The PDK used here is ASAP7 with modified .lib files: the timing, capacitance and power values were changed, while the .lef, .gds and wire RC files are unchanged. All results below are for the modified .lib, and differ from what the original PDK gives.

`src/rtl/fixed_add_sub_signed_unit.sv`:
```
// Registered signed fixed-point add/subtract with signed compare flags.
// Define FIXED_ADD_SUB_SATURATE_EN to saturate on overflow; otherwise the result wraps.
module fixed_add_sub_signed_unit #(
  parameter int unsigned INTEGER_WIDTH = 2,
  parameter int unsigned DECIMAL_WIDTH = 20,
  parameter int unsigned DATA_WIDTH    = INTEGER_WIDTH + DECIMAL_WIDTH
) (
  input  logic                  clk,
  input  logic                  reset_n,
  input  logic                  clk_en,
  input  logic [DATA_WIDTH-1:0] dataa,
  input  logic [DATA_WIDTH-1:0] datab,
  input  logic                  add_sub,
  output logic [DATA_WIDTH-1:0] result,
  output logic                  aeb,
  output logic                  agb,
  output logic                  overflow
);

  localparam int unsigned MSB = DATA_WIDTH - 1;
  localparam logic [DATA_WIDTH-1:0] MAX_POS = {1'b0, {(DATA_WIDTH-1){1'b1}}};
  localparam logic [DATA_WIDTH-1:0] MAX_NEG = {1'b1, {(DATA_WIDTH-1){1'b0}}};

  // The integer/fraction split only positions the implicit binary point.
  if (INTEGER_WIDTH < 1 || DATA_WIDTH != INTEGER_WIDTH + DECIMAL_WIDTH) begin : g_bad_width
    $error("fixed_add_sub_signed_unit: DATA_WIDTH must equal INTEGER_WIDTH + DECIMAL_WIDTH");
  end

  logic [DATA_WIDTH-1:0] raw_c;
  logic [DATA_WIDTH-1:0] result_c;
  logic                  overflow_c;
  logic                  aeb_c;
  logic                  agb_c;

  // Arithmetic, overflow detection and comparison for the next output set.
  always_comb begin
    raw_c      = '0;
    result_c   = '0;
    overflow_c = 1'b0;
    aeb_c      = 1'b0;
    agb_c      = 1'b0;

    if (add_sub) begin
      raw_c      = DATA_WIDTH'(dataa + datab);
      overflow_c = (dataa[MSB] == datab[MSB]) && (raw_c[MSB] != dataa[MSB]);
    end else begin
      raw_c      = DATA_WIDTH'(dataa - datab);
      overflow_c = (dataa[MSB] != datab[MSB]) && (raw_c[MSB] != dataa[MSB]);
    end

`ifdef FIXED_ADD_SUB_SATURATE_EN
    // On overflow the true result always has the sign of A.
    if (overflow_c) begin
      result_c = dataa[MSB] ? MAX_NEG : MAX_POS;
    end else begin
      result_c = raw_c;
    end
`else
    result_c = raw_c;
`endif

    aeb_c = (dataa == datab);
    agb_c = ($signed(dataa) > $signed(datab));
  end

  // Output registers: synchronous reset wins over an enabled load.
  always_ff @(posedge clk) begin
    if (!reset_n) begin
      result   <= '0;
      aeb      <= 1'b0;
      agb      <= 1'b0;
      overflow <= 1'b0;
    end else if (clk_en) begin
      result   <= result_c;
      aeb      <= aeb_c;
      agb      <= agb_c;
      overflow <= overflow_c;
    end
  end

`ifndef FIXED_ADD_SUB_SATURATE_EN
  // Saturation bounds are only needed by the saturating build.
  logic unused_bounds;
  assign unused_bounds = ^{MAX_POS, MAX_NEG};
`endif

endmodule

```
`config.mk`:
```
export PLATFORM = asap7
export DESIGN_NAME = fixed_add_sub_signed_unit
export DESIGN_NICKNAME = d
export VERILOG_FILES = /design/src/rtl/fixed_add_sub_signed_unit.sv
export SDC_FILE = /design/constraint.sdc
export NUM_CORES = 1
export LEC_CHECK = 0
export ABC_CLOCK_PERIOD_IN_PS = 510
export BUFFER_PORTS_ARGS = -buffer_cell BUFx2_ASAP7_75t_R
export CORE_AREA = 1.5 1.5 18.9 10.5
export CORNER = TC
export CTS_CLUSTER_DIAMETER = 50
export CTS_CLUSTER_SIZE = 8
export DETAILED_ROUTE_END_ITERATION = 16
export DIE_AREA = 0 0 20.4 12
export SYNTH_ARGS = -nofsm -noshare
export SYNTH_HDL_FRONTEND = slang
export SYNTH_SLANG_ARGS = --single-unit
export TC_NLDM_LIB_FILES = /design/modified/asap7sc7p5t_AO_RVT_TT_nldm_211120.lib /design/modified/asap7sc7p5t_INVBUF_RVT_TT_nldm_220122.lib /design/modified/asap7sc7p5t_OA_RVT_TT_nldm_211120.lib /design/modified/asap7sc7p5t_SIMPLE_RVT_TT_nldm_211120.lib /design/modified/asap7sc7p5t_SEQ_RVT_TT_nldm_220123.lib
```
`constraint.sdc`:
```
# times in ps, capacitances in fF
create_clock -name clk -period 510 [get_ports clk]
set_clock_uncertainty 20 [all_clocks]
set_input_delay 102 -clock clk [delete_from_list [all_inputs] [get_ports clk]]
set_output_delay 102 -clock clk [all_outputs]
set_load 2 [all_outputs]
```
`asap7_excerpts/config.mk`:
```
# Excerpt of asap7/config.mk
# The design's config.mk overrides what is set with ?=.
export DONT_USE_CELLS          = *x1p*_ASAP7* *xp*_ASAP7*
export DONT_USE_CELLS          += SDF* ICG*
export IO_PLACER_H             ?= M4
export IO_PLACER_V             ?= M5
export PLACE_DENSITY ?= 0.60
export MIN_ROUTING_LAYER       ?= M2
export MIN_CLK_ROUTING_LAYER   ?= M4
export MAX_ROUTING_LAYER       ?= M7
```
`asap7_excerpts/tech.lef`:
```
# Excerpt of asap7/lef/asap7_tech_1x_201209.lef
LAYER M1
  TYPE ROUTING ;
  DIRECTION VERTICAL ;
  PITCH 0.036 ;
  WIDTH 0.018 ;
END M1
LAYER M2
  TYPE ROUTING ;
  DIRECTION HORIZONTAL ;
  WIDTH 0.018 ;
  PITCH 0.045 0.036 ;
END M2
LAYER M3
  TYPE ROUTING ;
  DIRECTION VERTICAL ;
  PITCH 0.036 ;
  WIDTH 0.018 ;
END M3
LAYER M4
  TYPE ROUTING ;
  DIRECTION HORIZONTAL ;
  PITCH 0.048 ;
  WIDTH 0.024 ;
END M4
LAYER M5
  TYPE ROUTING ;
  DIRECTION VERTICAL ;
  PITCH 0.048 ;
  WIDTH 0.024 ;
END M5
LAYER M6
  TYPE ROUTING ;
  DIRECTION HORIZONTAL ;
  PITCH 0.064 ;
  WIDTH 0.032 ;
END M6
LAYER M7
  TYPE ROUTING ;
  DIRECTION VERTICAL ;
  PITCH 0.064 ;
  WIDTH 0.032 ;
  TYPE ROUTING ;
  DIRECTION VERTICAL ;
END M7
# Excerpt of asap7/lef/asap7sc7p5t_28_R_1x_220121a.lef
SITE asap7sc7p5t
  CLASS CORE ;
  SIZE 0.054 BY 0.270 ;
END asap7sc7p5t
```
`asap7_excerpts/setRC.tcl`:
```
# Excerpt of asap7/setRC.tcl
# Resistance in kohm and capacitance in fF, per um of wire. Final timing uses extracted values instead.
set_layer_rc -layer M2 -resistance 4.62311E-02 -capacitance 1.84542E-01
set_layer_rc -layer M3 -resistance 3.63251E-02 -capacitance 1.53955E-01
set_layer_rc -layer M4 -resistance 2.03083E-02 -capacitance 1.89434E-01
set_layer_rc -layer M5 -resistance 1.93005E-02 -capacitance 1.71593E-01
set_layer_rc -layer M6 -resistance 1.18619E-02 -capacitance 1.76146E-01
set_layer_rc -layer M7 -resistance 1.25311E-02 -capacitance 1.47030E-01
set_wire_rc -signal -resistance 3.23151E-02 -capacitance 1.73323E-01
set_wire_rc -clock -resistance 5.13971E-02 -capacitance 1.44549E-01
```
`asap7_excerpts/modified/cells.lib`:
```
/* modified .lib (not the original values) */
/* Excerpt of the modified library that the flow read. It holds, for a selection of cell families,
   the type with the most instances after synthesis (run 1). Some cells of the worst setup path
   after synthesis (run 1) are included. Some of that path's arcs have their delay table, with only
   the index points near the path's slews and loads. Of an arc's conditions, only those that set its
   delay on the path are kept. Further tables are examples, with their first few index points only.
   Units and nominal conditions, the same in each file, are given once. Everything else is left out.
   */
/* /design/modified/asap7sc7p5t_AO_RVT_TT_nldm_211120.lib (modified) */
library (asap7sc7p5t_AO_RVT_TT_nldm_211120) {
  delay_model : table_lookup;
  capacitive_load_unit (1,ff);
  leakage_power_unit : "1pW";
  time_unit : "1ps";
  voltage_unit : "1V";
  input_threshold_pct_fall : 50;
  input_threshold_pct_rise : 50;
  nom_voltage : 0.7;
  output_threshold_pct_fall : 50;
  output_threshold_pct_rise : 50;
  slew_lower_threshold_pct_fall : 10;
  slew_lower_threshold_pct_rise : 10;
  slew_upper_threshold_pct_fall : 90;
  slew_upper_threshold_pct_rise : 90;
  lu_table_template (delay_template_7x7_x1) {
    variable_1 : input_net_transition;
    variable_2 : total_output_net_capacitance;
  }
  cell (AO21x1_ASAP7_75t_R) {
    area : 0.08748;
    leakage_power () {
      value : 104.346;
    }
    pin (Y) {
      direction : output;
      function : "(A1 * A2) + (B)";
    }
    pin (A1) {
      direction : input;
      capacitance : 0.550465;
    }
    pin (A2) {
      direction : input;
      capacitance : 0.56432;
    }
    pin (B) {
      direction : input;
      capacitance : 0.56503;
    }
  }
  cell (AO22x1_ASAP7_75t_R) {
    area : 0.13122;
    pin (Y) {
      direction : output;
      function : "(A1 * A2) + (B1 * B2)";
      timing () {
        related_pin : "B2";
        timing_sense : positive_unate;
        timing_type : combinational;
        when : "(!A1 * A2 * B1)";
        cell_fall (delay_template_7x7_x1) {
          index_1 ("10, 20");
          index_2 ("0.72, 1.44");
          values ( \
            "25.581, 28.8999", \
            "28.7816, 32.1024" \
          );
        }
      }
    }
    pin (A1) {
      direction : input;
      capacitance : 0.369553;
    }
    pin (A2) {
      direction : input;
      capacitance : 0.40449;
    }
    pin (B1) {
      direction : input;
      capacitance : 0.392963;
    }
    pin (B2) {
      direction : input;
      capacitance : 0.419208;
    }
  }
}
/* /design/modified/asap7sc7p5t_INVBUF_RVT_TT_nldm_220122.lib (modified) */
library (asap7sc7p5t_INVBUF_RVT_TT_nldm_211120) {
  lu_table_template (delay_template_7x7_x1) {
    variable_1 : input_net_transition;
    variable_2 : total_output_net_capacitance;
  }
  cell (BUFx2_ASAP7_75t_R) {
    area : 0.0729;
    leakage_power () {
      value : 167.804;
    }
    pin (Y) {
      direction : output;
      function : "A";
    }
    pin (A) {
      direction : input;
      capacitance : 0.512908;
    }
  }
  cell (BUFx4f_ASAP7_75t_R) {
    area : 0.11664;
    pin (Y) {
      direction : output;
      function : "A";
      timing () {
        related_pin : "A";
        timing_sense : positive_unate;
        timing_type : combinational;
        cell_fall (delay_template_7x7_x1) {
          index_1 ("5, 10, 20");
          index_2 ("2.88, 5.76, 11.52, 23.04");
          values ( \
            "16.6804, 19.5581, 24.4967, 33.7047", \
            "18.3998, 21.1841, 26.1437, 35.3505", \
            "21.7939, 24.6438, 29.5911, 38.7533" \
          );
        }
      }
    }
    pin (A) {
      direction : input;
      capacitance : 0.964022;
    }
  }
  cell (INVx1_ASAP7_75t_R) {
    area : 0.04374;
    leakage_power () {
      value : 44.5082;
    }
    pin (Y) {
      direction : output;
      function : "!A";
      timing () {
        related_pin : "A";
        timing_sense : negative_unate;
        timing_type : combinational;
        cell_rise (delay_template_7x7_x1) {
          index_1 ("5, 10");
          index_2 ("0.72, 1.44, 2.88");
          values ( \
            "4.69686, 6.69205, 10.5913", \
            "5.91556, 7.89881, 11.7728" \
          );
        }
      }
    }
    pin (A) {
      direction : input;
      capacitance : 0.743914;
    }
  }
}
/* /design/modified/asap7sc7p5t_OA_RVT_TT_nldm_211120.lib (modified) */
library (asap7sc7p5t_OA_RVT_TT_nldm_211120) {
  lu_table_template (delay_template_7x7_x1) {
    variable_1 : input_net_transition;
    variable_2 : total_output_net_capacitance;
  }
  cell (OA211x2_ASAP7_75t_R) {
    area : 0.11664;
    pin (Y) {
      direction : output;
      function : "(A1 * B * C) + (A2 * B * C)";
      timing () {
        related_pin : "C";
        timing_sense : positive_unate;
        timing_type : combinational;
        when : "(A1 * !A2 * B)";
        cell_rise (delay_template_7x7_x1) {
          index_1 ("5, 10, 20");
          index_2 ("1.44, 2.88");
          values ( \
            "32.6924, 37.6658", \
            "33.958, 38.9422", \
            "36.1901, 41.1635" \
          );
        }
      }
    }
    pin (A1) {
      direction : input;
      capacitance : 0.390474;
    }
    pin (A2) {
      direction : input;
      capacitance : 0.413526;
    }
    pin (B) {
      direction : input;
      capacitance : 0.31505;
    }
    pin (C) {
      direction : input;
      capacitance : 0.323563;
    }
  }
  cell (OA21x2_ASAP7_75t_R) {
    area : 0.10206;
    leakage_power () {
      value : 149.37;
    }
    pin (Y) {
      direction : output;
      function : "(A1 * B) + (A2 * B)";
    }
    pin (A1) {
      direction : input;
      capacitance : 0.443747;
    }
    pin (A2) {
      direction : input;
      capacitance : 0.467913;
    }
    pin (B) {
      direction : input;
      capacitance : 0.458123;
    }
  }
}
/* /design/modified/asap7sc7p5t_SIMPLE_RVT_TT_nldm_211120.lib (modified) */
library (asap7sc7p5t_SIMPLE_RVT_TT_nldm_211120) {
  lu_table_template (delay_template_7x7_x1) {
    variable_1 : input_net_transition;
    variable_2 : total_output_net_capacitance;
  }
  power_lut_template (power_template_7x7_x1) {
    variable_1 : input_transition_time;
    variable_2 : total_output_net_capacitance;
  }
  cell (AND2x2_ASAP7_75t_R) {
    area : 0.08748;
    leakage_power () {
      value : 173.752;
    }
    pin (Y) {
      direction : output;
      function : "(A * B)";
      timing () {
        related_pin : "A";
        timing_sense : positive_unate;
        timing_type : combinational;
        cell_rise (delay_template_7x7_x1) {
          index_1 ("5, 10, 20");
          index_2 ("1.44, 2.88");
          values ( \
            "14.9124, 17.6622", \
            "15.842, 18.5835", \
            "17.6136, 20.3504" \
          );
        }
      }
      internal_power () {
        related_pin : "B";
        rise_power (power_template_7x7_x1) {
          index_1 ("5, 10");
          index_2 ("1.44, 2.88, 5.76");
          values ( \
            "0.178599, 0.186684, 0.194964", \
            "0.175149, 0.183146, 0.191615" \
          );
        }
      }
    }
    pin (A) {
      direction : input;
      capacitance : 0.579991;
    }
    pin (B) {
      direction : input;
      capacitance : 0.631586;
    }
  }
  cell (MAJx2_ASAP7_75t_R) {
    area : 0.13122;
    leakage_power () {
      value : 265.465;
    }
    pin (Y) {
      direction : output;
      function : "(A * B) + (A * C) + (B * C)";
      timing () {
        related_pin : "A";
        timing_sense : positive_unate;
        timing_type : combinational;
        cell_rise (delay_template_7x7_x1) {
          index_1 ("5, 10");
          index_2 ("1.44, 2.88");
          values ( \
            "16.3549, 19.257", \
            "17.4682, 20.3645" \
          );
        }
      }
    }
    pin (A) {
      direction : input;
      capacitance : 0.591642;
    }
    pin (B) {
      direction : input;
      capacitance : 1.11643;
    }
    pin (C) {
      direction : input;
      capacitance : 0.94942;
    }
  }
  cell (NAND2x1_ASAP7_75t_R) {
    area : 0.08748;
    leakage_power () {
      value : 129.554;
    }
    pin (Y) {
      direction : output;
      function : "(!A) + (!B)";
      timing () {
        related_pin : "A";
        timing_sense : negative_unate;
        timing_type : combinational;
        cell_rise (delay_template_7x7_x1) {
          index_1 ("5, 10");
          index_2 ("0.72, 1.44");
          values ( \
            "7.57528, 9.73915", \
            "8.82752, 11.0624" \
          );
        }
      }
    }
    pin (A) {
      direction : input;
      capacitance : 1.12881;
    }
    pin (B) {
      direction : input;
      capacitance : 1.12898;
    }
  }
  cell (NOR2x1_ASAP7_75t_R) {
    area : 0.08748;
    leakage_power () {
      value : 106.682;
    }
    pin (Y) {
      direction : output;
      function : "(!A * !B)";
    }
    pin (A) {
      direction : input;
      capacitance : 0.971319;
    }
    pin (B) {
      direction : input;
      capacitance : 0.986665;
    }
  }
  cell (NOR3x1_ASAP7_75t_R) {
    area : 0.16038;
    pin (Y) {
      direction : output;
      function : "(!A * !B * !C)";
      timing () {
        related_pin : "A";
        timing_sense : negative_unate;
        timing_type : combinational;
        cell_rise (delay_template_7x7_x1) {
          index_1 ("5, 10, 20");
          index_2 ("0.72, 1.44");
          values ( \
            "9.62152, 12.7587", \
            "11.0356, 14.2597", \
            "13.5522, 17.26" \
          );
        }
      }
    }
    pin (A) {
      direction : input;
      capacitance : 1.27636;
    }
    pin (B) {
      direction : input;
      capacitance : 1.23986;
    }
    pin (C) {
      direction : input;
      capacitance : 1.19814;
    }
  }
  cell (OR3x1_ASAP7_75t_R) {
    area : 0.08748;
    leakage_power () {
      value : 66.187;
    }
    pin (Y) {
      direction : output;
      function : "(A) + (B) + (C)";
      timing () {
        related_pin : "A";
        timing_sense : positive_unate;
        timing_type : combinational;
        cell_rise (delay_template_7x7_x1) {
          index_1 ("5, 10");
          index_2 ("0.72, 1.44");
          values ( \
            "11.9742, 14.7285", \
            "13.4824, 16.2314" \
          );
        }
      }
    }
    pin (A) {
      direction : input;
      capacitance : 0.621084;
    }
    pin (B) {
      direction : input;
      capacitance : 0.580715;
    }
    pin (C) {
      direction : input;
      capacitance : 0.581015;
    }
  }
  cell (XOR2x2_ASAP7_75t_R) {
    area : 0.16038;
    leakage_power () {
      value : 284.761;
    }
    pin (Y) {
      direction : output;
      function : "(A * !B) + (!A * B)";
      timing () {
        related_pin : "A";
        timing_sense : positive_unate;
        timing_type : combinational;
        when : "!B";
        cell_rise (delay_template_7x7_x1) {
          index_1 ("5, 10, 20");
          index_2 ("1.44, 2.88, 5.76");
          values ( \
            "14.1104, 16.5034, 20.6047", \
            "14.8493, 17.2407, 21.3419", \
            "16.2194, 18.5997, 22.6866" \
          );
        }
      }
      internal_power () {
        related_pin : "B";
        when : "!A";
        rise_power (power_template_7x7_x1) {
          index_1 ("5, 10");
          index_2 ("1.44, 2.88, 5.76");
          values ( \
            "0.316894, 0.326805, 0.339474", \
            "0.31241, 0.322867, 0.335712" \
          );
        }
      }
    }
    pin (A) {
      direction : input;
      capacitance : 0.79192;
    }
    pin (B) {
      direction : input;
      capacitance : 0.835947;
    }
  }
}
/* /design/modified/asap7sc7p5t_SEQ_RVT_TT_nldm_220123.lib (modified) */
library (asap7sc7p5t_SEQ_RVT_TT_nldm_220123) {
  lu_table_template (delay_template_7x7) {
    variable_1 : input_net_transition;
    variable_2 : total_output_net_capacitance;
  }
  power_lut_template (passive_power_template_7x1) {
    variable_1 : input_transition_time;
  }
  cell (DFFHQNx1_ASAP7_75t_R) {
    area : 0.2916;
    leakage_power () {
      value : 312.442;
    }
    pin (QN) {
      direction : output;
      function : "IQN";
      timing () {
        related_pin : "CLK";
        timing_sense : non_unate;
        timing_type : rising_edge;
        cell_rise (delay_template_7x7) {
          index_1 ("5, 10");
          index_2 ("0.72, 1.44, 2.88");
          values ( \
            "53.9184, 59.5223, 68.6491", \
            "55.903, 61.5132, 70.642" \
          );
        }
      }
    }
    pin (CLK) {
      direction : input;
      capacitance : 0.379789;
      internal_power () {
        when : "(!D * !QN)";
        fall_power (passive_power_template_7x1) {
          index_1 ("5, 10");
          values ( \
            "0.883709, 0.878424" \
          );
        }
      }
    }
    pin (D) {
      direction : input;
      capacitance : 0.447058;
    }
    ff (IQN,IQNN) {
      clocked_on : "CLK";
      next_state : "!D";
    }
  }
}
```
Results with the modified .lib:
Word-level counts from Yosys, hierarchy flattened
Index checks and enable logic that the tools add are counted.
{"block": "word_totals", "ff_bits": 25, "output_inout_bits": 25, "word_cells": 16}
{"block": "classes", "addsub": 2, "magnitude_cmp": 1, "eq_ne": 5, "mux": 2, "n_reduce_logical": 2}
{"op": "adder 22 bit", "count": 1}
{"op": "equality test 22 bit", "count": 1}
{"op": "greater-than comparator 22 bit", "count": 1}
{"op": "2-to-1 mux 22 bit", "count": 1}
{"op": "subtractor 22 bit", "count": 1}
{"op": "inequality test 1 bit", "count": 3}
{"op": "logical AND 1 bit", "count": 2}
{"op": "equality test 1 bit", "count": 1}
{"op": "2-to-1 mux 1 bit", "count": 1}

Logic depth before layout (Yosys ltp)
Gate-level depths: netlist (run 1).
{"block": "logic_depth", "word_depth": 4, "depth_mapped": 12, "ltp_nobuf": 11}

Least setup slack after synthesis (run 1)
OpenSTA, ideal clock, no wires.
{"block": "synth_path", "kind": "input to register", "startpoint": "in datab[2]", "endpoint": "reg overflow", "setup_time_ps": 13.0, "arrival_ps": 369.1, "slack_ps": 108.0, "path_stages": 10, "path_cell_list": "BUFx4f > AO22x1 > OA22x2 > AO32x1 > AO21x1 > AO21x2 > NOR3x1 > OA31x2 > OA211x2 > BUFx6f"}
{"block": "synth_between", "elab_chain_cells": 4, "elab_cells_between_ends": 7, "cone_classes": "add/sub (2); eq/ne (2); mux (1); reduce/logical (2)"}
{"item": "start, declared", "line_no": "12", "text": "input logic [DATA_WIDTH-1:0] datab,"}
{"item": "subtractor 22 bit / adder 22 bit (equally long branches)", "line_no": "47, 44"}
{"item": "inequality test 1 bit, on equally long branches", "line_no": "48, 45"}
{"item": "logical AND 1 bit, on equally long branches", "line_no": "48, 45"}
{"item": "2-to-1 mux 1 bit *", "line_no": "43", "text": "if (add_sub) begin"}
{"item": "end signal, assigned", "line_no": "77", "text": "overflow <= overflow_c;"}
{"item": "end, declared", "line_no": "17", "text": "output logic overflow"}
Mark *: on every way between the ends. The rest lies on a longest branch, timed or not.
A chain may end at the register's enable or synchronous reset.

Final worst setup path (run 1)
{"block": "layout_path", "startpoint": "in datab[1]", "endpoint": "reg overflow"}
The elaborated chain is that of the path after synthesis.

The excerpt's cells in the synthesized netlist (run 1)
{"cell_type": "INVx1", "count": 69, "total_area_um2": 3.018}
{"cell_type": "AND2x2", "count": 49, "total_area_um2": 4.287}
{"cell_type": "AO21x1", "count": 42, "total_area_um2": 3.674}
{"cell_type": "BUFx2", "count": 33, "total_area_um2": 2.406}
{"cell_type": "NAND2x1", "count": 31, "total_area_um2": 2.712}
{"cell_type": "OA21x2", "count": 27, "total_area_um2": 2.756}
{"cell_type": "MAJx2", "count": 26, "total_area_um2": 3.412}
{"cell_type": "DFFHQNx1", "count": 25, "total_area_um2": 7.290}
{"cell_type": "XOR2x2", "count": 24, "total_area_um2": 3.849}
{"cell_type": "OR3x1", "count": 20, "total_area_um2": 1.750}
{"cell_type": "OA211x2", "count": 19, "total_area_um2": 2.216}
{"cell_type": "NOR2x1", "count": 18, "total_area_um2": 1.575}
{"cell_type": "AO22x1", "count": 6, "total_area_um2": 0.787}
{"cell_type": "NOR3x1", "count": 2, "total_area_um2": 0.321}
{"cell_type": "BUFx4f", "count": 2, "total_area_um2": 0.233}
{"cell_type": "other types (28)", "count": 131, "total_area_um2": 18.910}
{"cell_type": "all cells", "count": 524, "total_area_um2": 59.195}

Worst setup path after synthesis (run 1), arc by arc
OpenSTA, ideal clock, no wires.
{"block": "synth_path_start", "kind": "input to register", "port_arrival_ps": 102.0}
{"cell_type": "BUFx4f", "pins": "A to Y", "edge_in_out": "fall to fall", "input_transition_ps": 0.0, "load_fF": 6.21, "arc_delay_ps": 18.3, "t_out_ps": 120.3}
{"cell_type": "AO22x1", "pins": "B2 to Y", "edge_in_out": "fall to fall", "input_transition_ps": 14.3, "load_fF": 0.44, "arc_delay_ps": 25.7, "t_out_ps": 146.0}
{"cell_type": "OA22x2", "pins": "B2 to Y", "edge_in_out": "fall to fall", "input_transition_ps": 9.6, "load_fF": 1.09, "arc_delay_ps": 31.8, "t_out_ps": 177.7}
{"cell_type": "AO32x1", "pins": "A3 to Y", "edge_in_out": "fall to fall", "input_transition_ps": 13.0, "load_fF": 2.19, "arc_delay_ps": 38.9, "t_out_ps": 216.6}
{"cell_type": "AO21x1", "pins": "A1 to Y", "edge_in_out": "fall to fall", "input_transition_ps": 21.6, "load_fF": 1.11, "arc_delay_ps": 26.8, "t_out_ps": 243.4}
{"cell_type": "AO21x2", "pins": "A1 to Y", "edge_in_out": "fall to fall", "input_transition_ps": 12.6, "load_fF": 3.06, "arc_delay_ps": 30.7, "t_out_ps": 274.1}
{"cell_type": "NOR3x1", "pins": "A to Y", "edge_in_out": "fall to rise", "input_transition_ps": 16.9, "load_fF": 0.69, "arc_delay_ps": 12.6, "t_out_ps": 286.7}
{"cell_type": "OA31x2", "pins": "A1 to Y", "edge_in_out": "rise to rise", "input_transition_ps": 16.8, "load_fF": 0.32, "arc_delay_ps": 33.8, "t_out_ps": 320.5}
{"cell_type": "OA211x2", "pins": "C to Y", "edge_in_out": "rise to rise", "input_transition_ps": 10.6, "load_fF": 1.15, "arc_delay_ps": 33.1, "t_out_ps": 353.6}
{"cell_type": "BUFx6f", "pins": "A to Y", "edge_in_out": "rise to rise", "input_transition_ps": 15.8, "load_fF": 0.45, "arc_delay_ps": 15.5, "t_out_ps": 369.1}
{"block": "synth_capture", "arrival_ps": 369.1, "t_required_ps": 477.0, "slack_ps": 108.0}

Results with the modified .lib:
==> run summary, run 1 <==
### Critical path
- 44 ps — Slowest Stage Delay on Critical Path
- OA211x2 — Critical Path Slowest Stage Cell
- BUFx2 > OA211x2 > OA22x2 > AO32x1 > AO21x1 > AO21x2 > NOR3x1 > OA31x2 > OA211x2 — cell chain of the critical path
- register — Crit. End Element
- 1 — number of buffer and inverter instances along the worst setup path
- primary input — critical path launch point type
- compound AO/OA/AOI/OAI gates — family with the most delay on the worst path
- 529 ps — data required time of the critical path
- 7 — highest fanout seen on the critical path
- in2reg — start-to-end type of the worst setup path
- OA211x2 — library cell appearing most often on the critical path
- 394 ps — critical path arrival

### Global route
- 2143 µm — first-pass GRT wire length
- 4330 — via count of the first global-routing pass
- 0 — aggregate global routing overflow
- 29 — largest net degree at the start of global routing
- 6.582% — total routing resource utilization after global routing

### Floorplan
- 73 — # IOs
- 150.2 µm² — floorplan core area
- 244.8 µm² — Die Outline Area
- 12 µm — Die Span Y
- 32 — placement row count
- 39.40% — initial core utilization
- 20.40 µm — Die Span X

### Clock network
- 26 ps — register clock-pin slew on the reported worst setup and hold paths
- 2 — maximum clock path buffer count
- 0 — number of buffers inserted for hold repair after clock tree synthesis
- 53 ps — insertion delay to the later sink of the worst-skew pair
- built — clock tree from TritonCTS
- 3 — clock buffer count from CTS
- 25 — clock net sink count
- 0 — post-CTS setup-driven buffer insertion count
- 0 — number of instances resized during post-cts repair
- 1 — H-Tree Level Count
- BUFx4 — root buffer cell

### Logic synthesis
- 12.32% — share of the synthesized area in the top cell type
- DFFHQNx1 — Synth area leader
- 43 — Netlist cell types
- 0.1130 µm² — mean instance size in the synthesized netlist
- 25 — number of synthesized register bits
- DFFHQNx1 (12%), AND2x2 (7.2%), XOR2x2 (6.5%) — top cells by area in the synthesized netlist
- INVx1 — most frequent cell after synthesis
- 574 — syn_nets
- 1 — Synthesis Warnings
- 12.32% — portion of the post-synthesis area used by sequential elements
- 524 — number of cells produced by synthesis
- 0% — asr flop ratio synth
- DFFHQNx1 — most instantiated flip-flop cell in the synthesis netlist
- INVx1 (69), AND2x2 (49), AO21x1 (42) — most common library cells after synthesis
- 59.20 µm² — cell area after synthesis

### Routing
- 612 µm — M3 wire len
- 100 µm — M4 wirelength from detailed routing
- M5 — highest routing layer actually used
- 2.162 µm — routed len/inst
- 127 — violation count after the first detailed-routing iteration
- 0 — drc violations
- 7.514 — average via count per standard cell
- 6 — number of optimization iterations in the first detailed-route pass
- 1360 µm — Routed WL
- 4726 — via count of the routed design
- 600 µm — M2 WL
- 0 — Final ANT Viol Nets

### Timing
- 73.61% — part of the cycle the worst path needs
- 2.664 GHz — Max Clock Freq
- 58.56% — Relative slew margins
- 0 — Final Max Tran Viols
- 0 ps — setup total negative slack
- 132.6 ps — slew at the pin closest to its max-slew limit
- false — unrepaired setup endpoints after global routing
- 375.4 ps — final worst path period need
- 0 — final setup fails
- 0 — number of hold violations in the final report

### Placement
- 72 — count of input and output buffers
- 1139 µm — DP Wirelength
- 0.5483 — last weighted congestion value of the routability-driven placer
- 63.55 µm² — Post-Place Cell Area

### Layout
- 616 — number of nets at the end of the flow
- 63.95 µm² — final design instance area without fill
- 8.029% — synth-to-layout area growth
- 0 — number of antenna cells inserted
- 49.73% — share of cells above drive strength 1

### Pwr
- 4873 nW/µm² — power density of the placed cells
- 1.484 mV — maximum ir drop on the vdd rail
- 0.05202 µW — leakage power total

### Run
- 0 — max-cap violations

### Run status
- finished, final reports clean — result of the run

### Worst hold path
- reg2reg — Hold Path Class

area by class of cell:
| class | count | area, µm² |
|---|---|---|
| clock buffers | 3 | 0.3062 |
| clock inverters | 1 | 0.08748 |
| fillers | 885 | 86.28 |
| inverters | 69 | 3.018 |
| multi-input cells | 392 | 45.87 |
| flip-flops and latches | 25 | 7.290 |
| well taps | 64 | 1.866 |
| repair buffers | 75 | 5.511 |
worst min-delay path: stages (launching register included):
cell,delay (ps)
DFFHQNx1,62
AO21x1,22
AOI21x1,8
power by group:
| part | switching [µW] | total, µW | internal, µW | leakage (µW) |
|---|---|---|---|---|
| clock | 18.3 | 33.5 | 15.3 | 0.000529 |
| combinational | 75.1 | 174 | 99.3 | 0.0438 |
| sequential | 2.86 | 104 | 101 | 0.00771 |
| total | 96.2 | 312 | 215 | 0.0520 |
worst paths after layout:
check / startpoint / to / slack (ps) / depth (start not counted)
hold / removal: result[10] / result[10] / 53 / 2
hold reg to reg: result[10] / result[10] / 53 / 2
setup / recovery: datab[1] / overflow / 135 / 9
setup reg to reg: overflow / overflow / 315 / 4
per-layer routing:
metal,vias to the layer above,global-route usage (%)
M1,1901,-
M6,0,0
M2,2568,16.55
M4,51,1.641
M7,-,0
M3,206,12.42
M5,0,1.288
cells by family after synthesis:
logic type	count (synthesis)	share of synthesized area [%]
AOI/OAI and AO/OA	157	34.14
buffers and inverters	107	10.20
and+or+nand+nor	165	25.52
adders and majority gates	28	6.453
xor gates and xnor gates	42	11.38
DFF	25	12.32
registers in the layout (all words and copies together) (netlist names):
register	flops
result	22
overflow	1
aeb	1
agb	1
metrics by stage:
step	power, µW	hold slack (ps)	util, %	setup slack (ps)	instances
floorplan	256.3	51.25	-	108.0	524
global placement	281.8	53.04	42.30	75.10	625
detailed placement	282.3	53.37	42.30	73.54	625
CTS	312.5	53.18	42.57	135.6	629
global route	321.2	54.03	42.57	124.9	629
finish	311.6	52.57	42.57	134.6	629
cells in the final DEF, fill, tap and decap left out, types with 3 or more instances in the layout:
cell | netlist | final
OA211x2 | 19 | 19
OR4x1 | 7 | 7
BUFx2 | 33 | 72
XNOR2x2 | 18 | 18
AO221x1 | 8 | 8
MAJx2 | 26 | 26
INVx1 | 69 | 69
AND4x1 | 6 | 6
AND3x1 | 13 | 13
OAI21x1 | 4 | 4
NOR2x1 | 18 | 18
OA21x2 | 27 | 27
OR2x2 | 12 | 12
AO21x1 | 42 | 42
AOI221x1 | 3 | 3
OA31x2 | 8 | 8
AO22x1 | 6 | 6
XOR2x2 | 24 | 24
DFFHQNx1 | 25 | 25
NAND2x1 | 31 | 31
AND2x2 | 49 | 49
AO31x2 | 5 | 5
BUFx3 | 1 | 3
AOI21x1 | 6 | 6
OA22x2 | 3 | 3
BUFx4 | 0 | 3
NAND3x1 | 3 | 3
AO32x1 | 3 | 3
AOI211x1 | 8 | 8
OR3x1 | 20 | 20
AO211x2 | 5 | 5
Power figures use the tool's default switching activity.
==> inputs of run 2 (changes only) <==
--- a/config.mk
+++ b/config.mk
@@ -5,7 +5,7 @@
 export SDC_FILE = /design/constraint.sdc
 export NUM_CORES = 1
 export LEC_CHECK = 0
-export ABC_CLOCK_PERIOD_IN_PS = 510
+export ABC_CLOCK_PERIOD_IN_PS = 320
 export BUFFER_PORTS_ARGS = -buffer_cell BUFx2_ASAP7_75t_R
 export CORE_AREA = 1.5 1.5 18.9 10.5
 export CORNER = TC
==> constraint.sdc (replaced) <==
# times in ps, capacitances in fF
create_clock -name clk -period 320 [get_ports clk]
set_clock_uncertainty 20 [all_clocks]
set_input_delay 64 -clock clk [delete_from_list [all_inputs] [get_ports clk]]
set_output_delay 64 -clock clk [all_outputs]
set_load 2 [all_outputs]
Results with the modified .lib:
==> run 2 against run 1 <==
The run now ends with setup timing unresolved. Die area stayed put. Sequential share of layout area fell by 1.5 points. Count of clock-buffer cells in the layout unchanged. Total power grew 76%. Flip-flop and latch count unchanged. Setup slack lost 140 ps. Sequential power rose by 59%. Design area increased by 15%. Global-route usage rose by 0.26 points. Core utilization up 6.4 points. Via count is 10% higher. Non-clock buffer count rose by 102. Critical path type unchanged. Largest cell class unchanged. Largest power group unchanged.
==> run summary, run 2 (synthesized netlist as in run 1, its figures left out) <==
### Run status
- finished, violations left — result of the run
- setup timing — failing checks

### Global route
- 6.843% — total routing resource utilization after global routing
- 0 — aggregate global routing overflow
- 4746 — via count of the first global-routing pass
- 2248 µm — first-pass GRT wire length
- 29 — largest net degree at the start of global routing

### Timing
- 78.13% — Relative slew margins
- 100.3% — part of the cycle the worst path needs
- 0 — Final Max Tran Viols
- 0 — number of hold violations in the final report
- 69.97 ps — slew at the pin closest to its max-slew limit
- true — unrepaired setup endpoints after global routing
- 3.116 GHz — Max Clock Freq
- -0.9742 ps — Worst Slack Setup Final
- 1 — final setup fails
- 321.0 ps — final worst path period need

### Critical path
- 4 — highest fanout seen on the critical path
- 4 — reg2reg path depth
- OA211x2 — library cell appearing most often on the critical path
- overflow — Critical R2R Capture
- compound AO/OA/AOI/OAI gates — family with the most delay on the worst path
- primary input — critical path launch point type
- overflow — origin of the critical flop-to-flop path
- 125 ps — register-to-register setup slack
- 339 ps — data required time of the critical path
- register — Crit. End Element
- AO32x1 — Critical Path Slowest Stage Cell
- 340 ps — critical path arrival
- BUFx12f > OA211x2 > OA22x2 > AO32x1 > AO21x1 > AO21x2 > NOR3x1 > OA31x2 > OA211x2 — cell chain of the critical path
- 9 — Critical Path Stages
- 1 — number of buffer and inverter instances along the worst setup path
- in2reg — start-to-end type of the worst setup path
- 43 ps — Slowest Stage Delay on Critical Path

### Layout
- 57.57% — share of cells above drive strength 1
- result — register bank with the most flops
- 22 — number of flip-flops under the largest register name
- 49.00% — Core Util, Final
- 0 — number of antenna cells inserted
- 24.36% — synth-to-layout area growth
- 884 — fillcell total
- 731 — non-filler cells, final
- BUFx3 (98), BUFx2 (70), INVx1 (69) — most frequent cells in the layout
- 718 — number of nets at the end of the flow
- BUFx3 — leading cell type in the layout, fill and taps excluded

### Pwr
- 0.06732 µW — leakage power total
- 29.39% — switching share of power
- 30.1% — power share of the sequential group
- 7455 nW/µm² — power density of the placed cells
- 161.3 µW — net switching component of the power
- 60.2% — combinational group share of total power
- 9.6% — clock network power share
- 2.405 mV — maximum ir drop on the vdd rail
- 387.5 µW — internal power of the cells

### Worst hold path
- agb — WHS Endpoint
- dataa[21] — worst hold path startpoint
- in2reg — Hold Path Class
- 4 — number of stages on the worst hold path

### Floorplan
- 32 — placement row count
- 20.40 µm — Die Span X
- 39.40% — initial core utilization
- 12 µm — Die Span Y
- 73 — # IOs
- 150.2 µm² — floorplan core area
- 244.8 µm² — Die Outline Area

### Routing
- 5203 — via count of the routed design
- 7.118 — average via count per standard cell
- 4 — number of optimization iterations in the first detailed-route pass
- 116 — violation count after the first detailed-routing iteration
- 0 — drc violations
- 0 — Final ANT Viol Nets
- 622 µm — M2 WL
- 101 µm — M4 wirelength from detailed routing
- 652 µm — M3 wire len
- 1.936 µm — routed len/inst
- 1415 µm — Routed WL

### Clock network
- built — clock tree from TritonCTS
- 3 — clock buffer count from CTS
- 1 — H-Tree Level Count
- 25 — clock net sink count
- 2 — maximum clock path buffer count
- 25 ps — register clock-pin slew on the reported worst setup and hold paths
- 0 — number of buffers inserted for hold repair after clock tree synthesis
- 51 ps — insertion delay to the later sink of the worst-skew pair
- BUFx4 — root buffer cell

### Placement
- 726 — Placed Instances
- 0.5747 — last weighted congestion value of the routability-driven placer
- 1212 µm — DP Wirelength
- 72 — count of input and output buffers

### Run
- 0 — max-cap violations

run 2: cell type report:
| class | count | area (µm²) | share of cell area, % |
|---|---|---|---|
| Multi-Input combinational cell | 392 | 45.94 | 62.41 |
| Timing Repair Buffer | 177 | 15.10 | 20.52 |
| Tap cell | 64 | 1.866 | 2.535 |
| Sequential cell | 25 | 7.290 | 9.903 |
| Clock inverter | 1 | 0.08748 | 0.1188 |
| Inverter | 69 | 3.018 | 4.100 |
| Clock buffer | 3 | 0.3062 | 0.4159 |
run 2: worst max-delay path by stage:
stage / startpoint / to / slack [ps]
global placement: datab[0] / overflow / -59
floorplan: datab[0] / overflow / -35
global route: dataa[0] / overflow / -7
finish: dataa[0] / overflow / -1
detailed placement: datab[0] / overflow / -61
CTS: datab[0] / overflow / 2
run 2: timing repair:
action	in CTS	in global routing
endpoints found under the setup margin	0	4
resized for setup	0	5
setup buffers	0	1
run 2: stage by stage:
stage | hold slack [ps] | TNS (ps) | setup WS (ps) | instance area [µm²] | power, µW
after detailed placement | 54.12 | -804.4 | -60.76 | 72.93 | 500.2
after CTS | 27.65 | 0 | 1.669 | 73.32 | 548.5
after global routing | 29.16 | -13.04 | -6.912 | 73.61 | 564.9
final | 28.74 | -0.9742 | -0.9742 | 73.61 | 548.8
after floorplan | 51.25 | -157.4 | -34.79 | 59.88 | 412.1
after global placement | 53.51 | -770.6 | -58.96 | 72.93 | 499.1
run 2: power groups by stage:
stage | Clock [µW] | Sequential, µW | Combinational, µW
after floorplan | 0 | 171 | 241
after global placement | 0 | 171 | 328
after detailed placement | 0 | 171 | 329
after CTS | 53.3 | 165 | 330
after global routing | 56.1 | 166 | 343
final | 52.9 | 165 | 331
run 2: per-layer routing:
metal | part of all wire [%] | GRT usage, %
M7 | 0 | 0
M5 | 2.7 | 1.106
M6 | 0 | 0
M2 | 44 | 16.93
M4 | 7.1 | 1.752
M3 | 46 | 13.28
run 2: tightest hold or removal path: stages:
cell and delay [ps]:
BUFx2 21, INVx1 9, OAI21x1 9, AOI211x1 15
==> inputs of run 3 (changes only) <==
--- a/config.mk
+++ b/config.mk
@@ -5,7 +5,7 @@
 export SDC_FILE = /design/constraint.sdc
 export NUM_CORES = 1
 export LEC_CHECK = 0
-export ABC_CLOCK_PERIOD_IN_PS = 320
+export ABC_CLOCK_PERIOD_IN_PS = 383
 export BUFFER_PORTS_ARGS = -buffer_cell BUFx2_ASAP7_75t_R
 export CORE_AREA = 1.5 1.5 18.9 10.5
 export CORNER = TC
==> constraint.sdc (replaced) <==
# times in ps, capacitances in fF
create_clock -name clk -period 383 [get_ports clk]
set_clock_uncertainty 20 [all_clocks]
set_input_delay 76.6 -clock clk [delete_from_list [all_inputs] [get_ports clk]]
set_output_delay 76.6 -clock clk [all_outputs]
set_load 2 [all_outputs]
Results with the modified .lib:
==> run 3 against run 2 <==
The run now ends clean. Flip-flop and latch count unchanged. Routed wire length decreased by 3.3%. Design area decreased by 10%. Critical endpoint unchanged. Largest power group unchanged. Highest routed layer unchanged.
==> run summary, run 3 (synthesized netlist as in run 1, its figures left out) <==
### Run status
- finished, final reports clean — result of the run

### Pwr
- 0.05561 µW — leakage power total
- 10.6% — clock network power share
- 129.8 µW — net switching component of the power
- 30.61% — switching share of power
- 2.144 mV — maximum ir drop on the vdd rail
- 32.6% — power share of the sequential group
- 294.1 µW — internal power of the cells
- 6412 nW/µm² — power density of the placed cells
- 56.9% — combinational group share of total power

### Critical path
- primary input — critical path launch point type
- datab[0] — launching element of the worst setup path
- 4 — reg2reg path depth
- overflow — Critical R2R Capture
- in2reg — start-to-end type of the worst setup path
- 44 ps — Slowest Stage Delay on Critical Path
- 189 ps — register-to-register setup slack
- 403 ps — data required time of the critical path
- 358 ps — critical path arrival
- OA211x2 — library cell appearing most often on the critical path
- 4 — highest fanout seen on the critical path
- AO32x1 — Critical Path Slowest Stage Cell
- overflow — origin of the critical flop-to-flop path
- BUFx2 > OA211x2 > OA22x2 > AO32x1 > AO21x1 > AO21x2 > NOR3x1 > OA31x2 > OA211x2 — cell chain of the critical path
- register — Crit. End Element

### Layout
- 862 — fillcell total
- BUFx2 (72), INVx1 (69), AND2x2 (49) — most frequent cells in the layout
- 66.11 µm² — final design instance area without fill
- 0 — number of antenna cells inserted
- 11.67% — synth-to-layout area growth
- BUFx2 — leading cell type in the layout, fill and taps excluded
- 44.00% — Core Util, Final
- 638 — number of nets at the end of the flow
- 51.62% — share of cells above drive strength 1
- result — register bank with the most flops
- 22 — number of flip-flops under the largest register name
- 651 — non-filler cells, final

### Global route
- 4368 — via count of the first global-routing pass
- 6.651% — total routing resource utilization after global routing
- 0 — aggregate global routing overflow
- 2156 µm — first-pass GRT wire length
- 29 — largest net degree at the start of global routing

### Routing
- 4 — number of optimization iterations in the first detailed-route pass
- 0 — drc violations
- 4811 — via count of the routed design
- 1369 µm — Routed WL
- 7.390 — average via count per standard cell
- 0 — Final ANT Viol Nets
- 148 — violation count after the first detailed-routing iteration
- 2.103 µm — routed len/inst

### Timing
- false — unrepaired setup endpoints after global routing
- 0 — final setup fails
- 112.3 ps — slew at the pin closest to its max-slew limit
- 337.9 ps — final worst path period need
- 2.959 GHz — Max Clock Freq
- 0 — Final Max Tran Viols
- 64.92% — Relative slew margins
- 0 — number of hold violations in the final report
- 88.23% — part of the cycle the worst path needs

### Clock network
- built — clock tree from TritonCTS
- 25 — clock net sink count
- 2 — maximum clock path buffer count
- 51 ps — insertion delay to the later sink of the worst-skew pair
- 0 — post-CTS setup-driven buffer insertion count
- 0 — number of buffers inserted for hold repair after clock tree synthesis
- 3 — clock buffer count from CTS
- 0 — number of instances resized during post-cts repair
- 1 — H-Tree Level Count
- 25 ps — register clock-pin slew on the reported worst setup and hold paths
- BUFx4 — root buffer cell

### Run
- 0 — max-cap violations

### Placement
- 72 — count of input and output buffers
- 647 — Placed Instances
- 0.5670 — last weighted congestion value of the routability-driven placer
- 1148 µm — DP Wirelength
- 65.71 µm² — Post-Place Cell Area

### Floorplan
- 244.8 µm² — Die Outline Area
- 20.40 µm — Die Span X
- 39.40% — initial core utilization
- 12 µm — Die Span Y
- 73 — # IOs
- 32 — placement row count
- 150.2 µm² — floorplan core area

### Worst hold path
- dataa[21] — worst hold path startpoint
- in2reg — Hold Path Class
- 4 — number of stages on the worst hold path
- agb — WHS Endpoint

## run 3: how the worst max path moves through the flow
stage	cells past startpoint	end
after floorplan	10	overflow
after global placement	9	overflow
after detailed placement	9	overflow
after CTS	9	overflow
after global routing	9	overflow
final	9	overflow
## run 3: area by class of cell
| class | count | area (µm²) | area share, % |
|---|---|---|---|
| multi-input combinational | 392 | 45.87 | 69.39 |
| sequential | 25 | 7.290 | 11.03 |
| timing repair buffer | 97 | 7.669 | 11.60 |
| inverter | 69 | 3.018 | 4.566 |
| tap | 64 | 1.866 | 2.823 |
| clock buffer | 3 | 0.3062 | 0.4632 |
| clock inverter | 1 | 0.08748 | 0.1323 |
## run 3: power groups by stage
stage / Clock, µW / Sequential (µW) / Combinational [µW]
global route: 47.3 / 138 / 251
CTS: 45.4 / 138 / 242
finish: 44.8 / 138 / 241
global placement: 0 / 143 / 241
floorplan: 0 / 143 / 199
detailed placement: 0 / 143 / 241
## run 3: worst max-delay path, delay by kind of cell
family	cells	cell delay [ps]
simple gates	1	13
buf+inv	1	17
compound gates	7	250
## run 3: metrics by stage
| stage | worst slack (ps) | TNS, ps | total power (µW) | hold slack [ps] |
|---|---|---|---|---|
| floorplan | 6.362 | 0 | 341.3 | 51.25 |
| global placement | -16.46 | -48.16 | 383.9 | 53.28 |
| detailed placement | -19.18 | -62.43 | 384.4 | 53.67 |
| CTS | 44.03 | 0 | 425.4 | 39.08 |
| global route | 39.74 | 0 | 436.6 | 43.34 |
| finish | 45.07 | 0 | 423.9 | 40.48 |
## run 3: routing by layer
metal	routed length [µm]	up-vias	track usage [%]
M2	596	2601	16.40
M7	0	-	0
M5	41	0	1.205
M6	0	0	0
M1	-	1945	-
M4	97	52	1.688
M3	633	213	12.88
